--- src/rtl/wb_regs_pkg.sv ---
// Shared definitions for the Wishbone register-file responder: register indices, the ID default,
// the FSM state type and the byte-lane merge helper.
package wb_regs_pkg;

  localparam int unsigned REG_ID  = 0;
  localparam int unsigned REG_LED = 1;
  localparam int unsigned REG_CNT = 2;

  localparam logic [31:0] ID_DEFAULT = 32'hB0B0_0001;

  typedef enum logic [0:0] {IDLE, BUSY} state_t;

  function automatic logic [31:0] byte_merge(input logic [31:0] old_w, input logic [31:0] new_w,
                                             input logic [3:0] sel);
    logic [31:0] res;
    res = old_w;
    for (int n = 0; n < 4; n++) begin
      if (sel[n]) res[8*n +: 8] = new_w[8*n +: 8];
    end
    return res;
  endfunction

endpackage

--- src/rtl/wb_regfile_slave.sv ---
// Pipelined Wishbone B4 responder: ID / LED / free-running counter / scratch registers with
// optional wait states, byte-lane writes and bus-error responses.
module wb_regfile_slave
  import wb_regs_pkg::*;
#(
  parameter int unsigned ADDR_W      = 30,
  parameter int unsigned NREGS       = 16,
  parameter int unsigned WAIT_CYCLES = 0,
  parameter logic [31:0] ID_VALUE    = ID_DEFAULT
) (
  input  logic              i_clk,
  input  logic              i_reset,
  input  logic              i_wb_cyc,
  input  logic              i_wb_stb,
  input  logic              i_wb_we,
  input  logic [ADDR_W-1:0] i_wb_addr,
  input  logic [31:0]       i_wb_data,
  input  logic [3:0]        i_wb_sel,
  output logic              o_wb_stall,
  output logic              o_wb_ack,
  output logic              o_wb_err,
  output logic [31:0]       o_wb_data,
  output logic [7:0]        o_leds
);

  localparam int unsigned IDX_W = $clog2(NREGS);
  localparam int unsigned CNT_W = (WAIT_CYCLES > 0) ? $clog2(WAIT_CYCLES + 1) : 1;

  state_t             state_q, state_d;
  logic [CNT_W-1:0]   wait_q, wait_d;
  logic               pend_q, pend_d;
  logic               we_q;
  logic [ADDR_W-1:0]  addr_q;
  logic [31:0]        wdata_q;
  logic [3:0]         sel_q;
  logic               ack_q, err_q;
  logic [31:0]        rdata_q;
  logic [31:0]        counter_q;
  logic [31:0]        regs_q [NREGS];

  logic               accept, respond, bad;
  logic [IDX_W-1:0]   idx;
  logic [31:0]        rd_word;

  assign o_wb_stall = (state_q == BUSY);
  assign accept     = i_wb_cyc & i_wb_stb & ~o_wb_stall;
  // The pending request completes on the first edge back in IDLE, provided the cycle survived.
  assign respond    = pend_q & (state_q == IDLE) & i_wb_cyc;

  assign idx = addr_q[IDX_W-1:0];
  assign bad = (addr_q[ADDR_W-1:IDX_W] != '0) |
               (we_q & ((idx == IDX_W'(REG_ID)) | (idx == IDX_W'(REG_CNT))));

  always_comb begin
    rd_word = regs_q[idx];
    if (idx == IDX_W'(REG_ID))       rd_word = ID_VALUE;
    else if (idx == IDX_W'(REG_CNT)) rd_word = counter_q;
  end

  always_comb begin
    state_d = state_q;
    wait_d  = wait_q;
    unique case (state_q)
      IDLE: begin
        if (accept && (WAIT_CYCLES != 0)) begin
          state_d = BUSY;
          wait_d  = CNT_W'(WAIT_CYCLES);
        end
      end
      BUSY: begin
        if (!i_wb_cyc || (wait_q == CNT_W'(1))) state_d = IDLE;
        else                                    wait_d  = wait_q - CNT_W'(1);
      end
      default: state_d = IDLE;
    endcase
  end

  always_comb begin
    pend_d = pend_q;
    if (accept)                               pend_d = 1'b1;
    else if ((state_q == IDLE) || !i_wb_cyc) pend_d = 1'b0;
  end

  always_ff @(posedge i_clk or posedge i_reset) begin
    if (i_reset) begin
      state_q   <= IDLE;
      wait_q    <= '0;
      pend_q    <= 1'b0;
      we_q      <= 1'b0;
      addr_q    <= '0;
      wdata_q   <= '0;
      sel_q     <= '0;
      ack_q     <= 1'b0;
      err_q     <= 1'b0;
      rdata_q   <= '0;
      counter_q <= '0;
      for (int i = 0; i < int'(NREGS); i++) regs_q[i] <= '0;
    end else begin
      state_q   <= state_d;
      wait_q    <= wait_d;
      pend_q    <= pend_d;
      counter_q <= counter_q + 32'd1;
      ack_q     <= respond & ~bad;
      err_q     <= respond & bad;
      if (respond) begin
        rdata_q <= (bad || we_q) ? 32'd0 : rd_word;
        if (!bad && we_q) regs_q[idx] <= byte_merge(regs_q[idx], wdata_q, sel_q);
      end
      if (accept) begin
        we_q    <= i_wb_we;
        addr_q  <= i_wb_addr;
        wdata_q <= i_wb_data;
        sel_q   <= i_wb_sel;
      end
    end
  end

  // Responses are never presented once the master has dropped the cycle.
  assign o_wb_ack  = ack_q & i_wb_cyc;
  assign o_wb_err  = err_q & i_wb_cyc;
  assign o_wb_data = rdata_q;
  assign o_leds    = regs_q[IDX_W'(REG_LED)][7:0];

endmodule

--- config.mk ---
export PLATFORM = ihp-sg13g2
export DESIGN_NAME = wb_regfile_slave
export DESIGN_NICKNAME = d
export VERILOG_FILES = /design/src/rtl/wb_regs_pkg.sv /design/src/rtl/wb_regfile_slave.sv
export SDC_FILE = /design/constraint.sdc
export NUM_CORES = 2
export LEC_CHECK = 0
export BUFFER_PORTS_ARGS = -buffer_cell sg13g2_buf_4
export CAP_MARGIN = 20
export CORE_MARGIN = 20
export CORE_UTILIZATION = 50
export CTS_CLUSTER_SIZE = 5
export DETAILED_ROUTE_END_ITERATION = 6
export PLACE_DENSITY = 0.81
export REMOVE_ABC_BUFFERS = 1
export SLEW_MARGIN = 20
export SYNTH_ARGS = -nofsm -noshare
export SYNTH_HDL_FRONTEND = slang
export SYNTH_SLANG_ARGS = --single-unit
--- constraint.sdc ---
create_clock -name i_clk -period 31 [get_ports i_clk]
set_clock_uncertainty 0.1 [all_clocks]
set_input_delay 1.55 -clock i_clk [delete_from_list [all_inputs] [get_ports i_clk]]
set_output_delay 1.55 -clock i_clk [all_outputs]
set_load 0.005 [all_outputs]
==> impl_metrics.toml <==
[critical_path]
arrival_ps = 3910
reg2reg_depth = 10
crit_type = "in2async"
crit_path_max_fanout = 8
required_ps = 31100
cp-start-kind = "primary input"
crit_path_end_kind = "asynchronous set/reset pin"

[finish]
final_util_pct = 57.58
insertedDiodeCount = 0
stdcell_area_sq_um = 60030
final_cell_count_no_fill = 2872
drive_gt1_share_pct = 11.07
syn_to_final_growth_pct = 13.84
final_nets = 2933

[clock_network]
cts-resized-gates = 0
cts_tree = "done"
cts_made_buffers = 166
clk_latency_ps = 390
cts_root_buf = "buf_16"
cts_buffer_depth = 4
cts_hold_buffers = 0
cts_setup_buffers = 0
clk_transition_reported_paths_ps = 20
htree_num_levels = 5
clock-sinks = 584

[power_and_ir_drop]
ir_drop_v = 0.0005767
leakagePower_uw = 3.345
p_per_area_nw_per_um2 = 39.06

[floorplan]
taps = 0
die_area_sq_um = 133000
ios = 114
fp.dieW_um = 364.7
fp-row-count = 85
core_sq_um = 104300
dieHeight_um = 364.7
initial_core_util_pct = 50.58

[place]
place_area_sq_um = 51990
dpl.cell_count = 2694
io_buffers = 113
hpwl_um = 78990
place.gp.congestion = 0.4788

[run]
drv_cap = 0

[sta]
final_max_slew_viol_count = 0
min_period_ps = 3807
setup_violations = 0
fmax_ghz = 0.2627
grt_setup_unrepaired = "no"
worst_slew_pin_slew_ps = 756.7
finalCritPeriodShare_pct = 12.28
drv_fanout = 1
setup_tns_ps = 0
timing.final.hold_violations = 0
maxSlewHeadroom_pct = 69.82

[worst_hold_path]
holdPathStages = 1
hp-class = "reg2reg"

[synth]
synth.distinct_cells = 32
synth.most_common_cell = "dfrbpq_1"
netlist_area_sq_um = 52730
yosys.area.top_type = "dfrbpq_1"
yosys.area.top_type_share_pct = 54.26
syn_avg_cell_area_sq_um = 20.74
seq_area_frac_synth_pct = 54.26
ys_top_cells_by_count = "584 x dfrbpq_1, 435 x nor2_1, 391 x a21oi_1, 253 x mux2_1, 113 x buf_8"
synth_top_flop_cell = "dfrbpq_1"
ys_ff_latch = 584
yosysWarnings = 1
synthCells = 2543
yosys-top-cells-area = "dfrbpq_1 54%, mux2_1 8.7%, a21oi_1 6.7%, nor2_1 6.0%, buf_8 5.1%"

[drt]
wl_metal2_um = 59860
ant_nets = 0
vias = 22150
viasPerCell = 7.712
drc = 0
wl_metal4_um = 8240
wire_per_inst_um = 40.51
wl_metal3_um = 48110
routed_wl_um = 116300
first_pass_iters = 5
top_layer_used = "Metal5"
drt-initial-drc-count = 1834

[grt]
grt_overflow_total = 0
antenna_found_initial = 0
grt_pass1_wl_um = 174700
grt_pass1_vias = 22139
grtUsageTotal_pct = 11.13
grt_max_degree = 17

[outcome]
violations = "max-fanout violations"
status = "finished with violations"
final timing paths:
| check | slack (ps) | end | start |
|---|---|---|---|
| worst max-delay path | 27190 | wdata_q[8] | i_reset |
| worst min-delay path | 180 | o_wb_stall | wait_q |
| worst max register to register | 27680 | regs_q[44] | addr_q[26] |
| worst min register to register | 180 | o_wb_stall | wait_q |
| max in group i_clk | 27400 | regs_q[460] | i_wb_cyc |
| min in group asynchronous | 1390 | wdata_q[3] | i_reset |
where the power goes:
part,switching [uW],total [uW],internal [uW]
registers,6.65,1040,1030
logic,94.0,164,69.8
clock network,308,1140,828
total,409,2340,1930
critical path, stage by stage:
cell	delay (ps)
buf_4	60
inv_1	120
buf_1	200
buf_1	240
buf_1	240
buf_1	250
buf_1	230
buf_1	250
buf_1	240
buf_1	260
buf_1	260
metal layers:
layer / global-route usage (%) / up-vias
Metal1: - / 10073
Metal2: 28.90 / 10910
Metal3: 16.15 / 1140
Metal4: 0.8783 / 27
Metal5: 0 / -
sequential cells by signal, summed over array words and instances, names as in the netlist, 4 cells and up:
register   cells
o_wb_data     32
o_leds         8
addr_q        30
regs_q       440
sel_q          4
wdata_q       32
counter_q     32
final cells by class:
| type | count | area [sq um] |
|---|---|---|
| Clock buffer | 177 | 8029 |
| Clock inverter | 1 | 5.443 |
| Fill cell | 4718 | 44230 |
| Inverter | 6 | 34.47 |
| Multi-Input combinational cell | 1646 | 19200 |
| Sequential cell | 584 | 28610 |
| Timing Repair Buffer | 458 | 4144 |
cells by family after synthesis:
family	share of synthesized area (%)
compound gates	8.864
xor+xnor	0.8534
buf+inv	9.325
flops	54.26
mux	13.33
simple gates	13.37
stage by stage:
step	hold slack (ps)	setup WS, ps	power, uW
after global routing	163.5	27120	2379
after detailed placement	158.8	26920	1205
after floorplan	128.1	19340	1214
after global placement	134.9	27050	1201
after CTS	156.4	27300	2333
final	177.5	27190	2344
layout by cell type, fill, tap and decap left out, types with 57 or more instances in the layout:
master and instances:
buf_16 177, buf_1 345, a22oi_1 57, buf_4 113, mux2_1 253, nand3_1 65, a21oi_1 391, mux4_1 64
dfrbpq_1 584, nor2_1 435
Note: power is estimated with default switching activity, not from simulation.
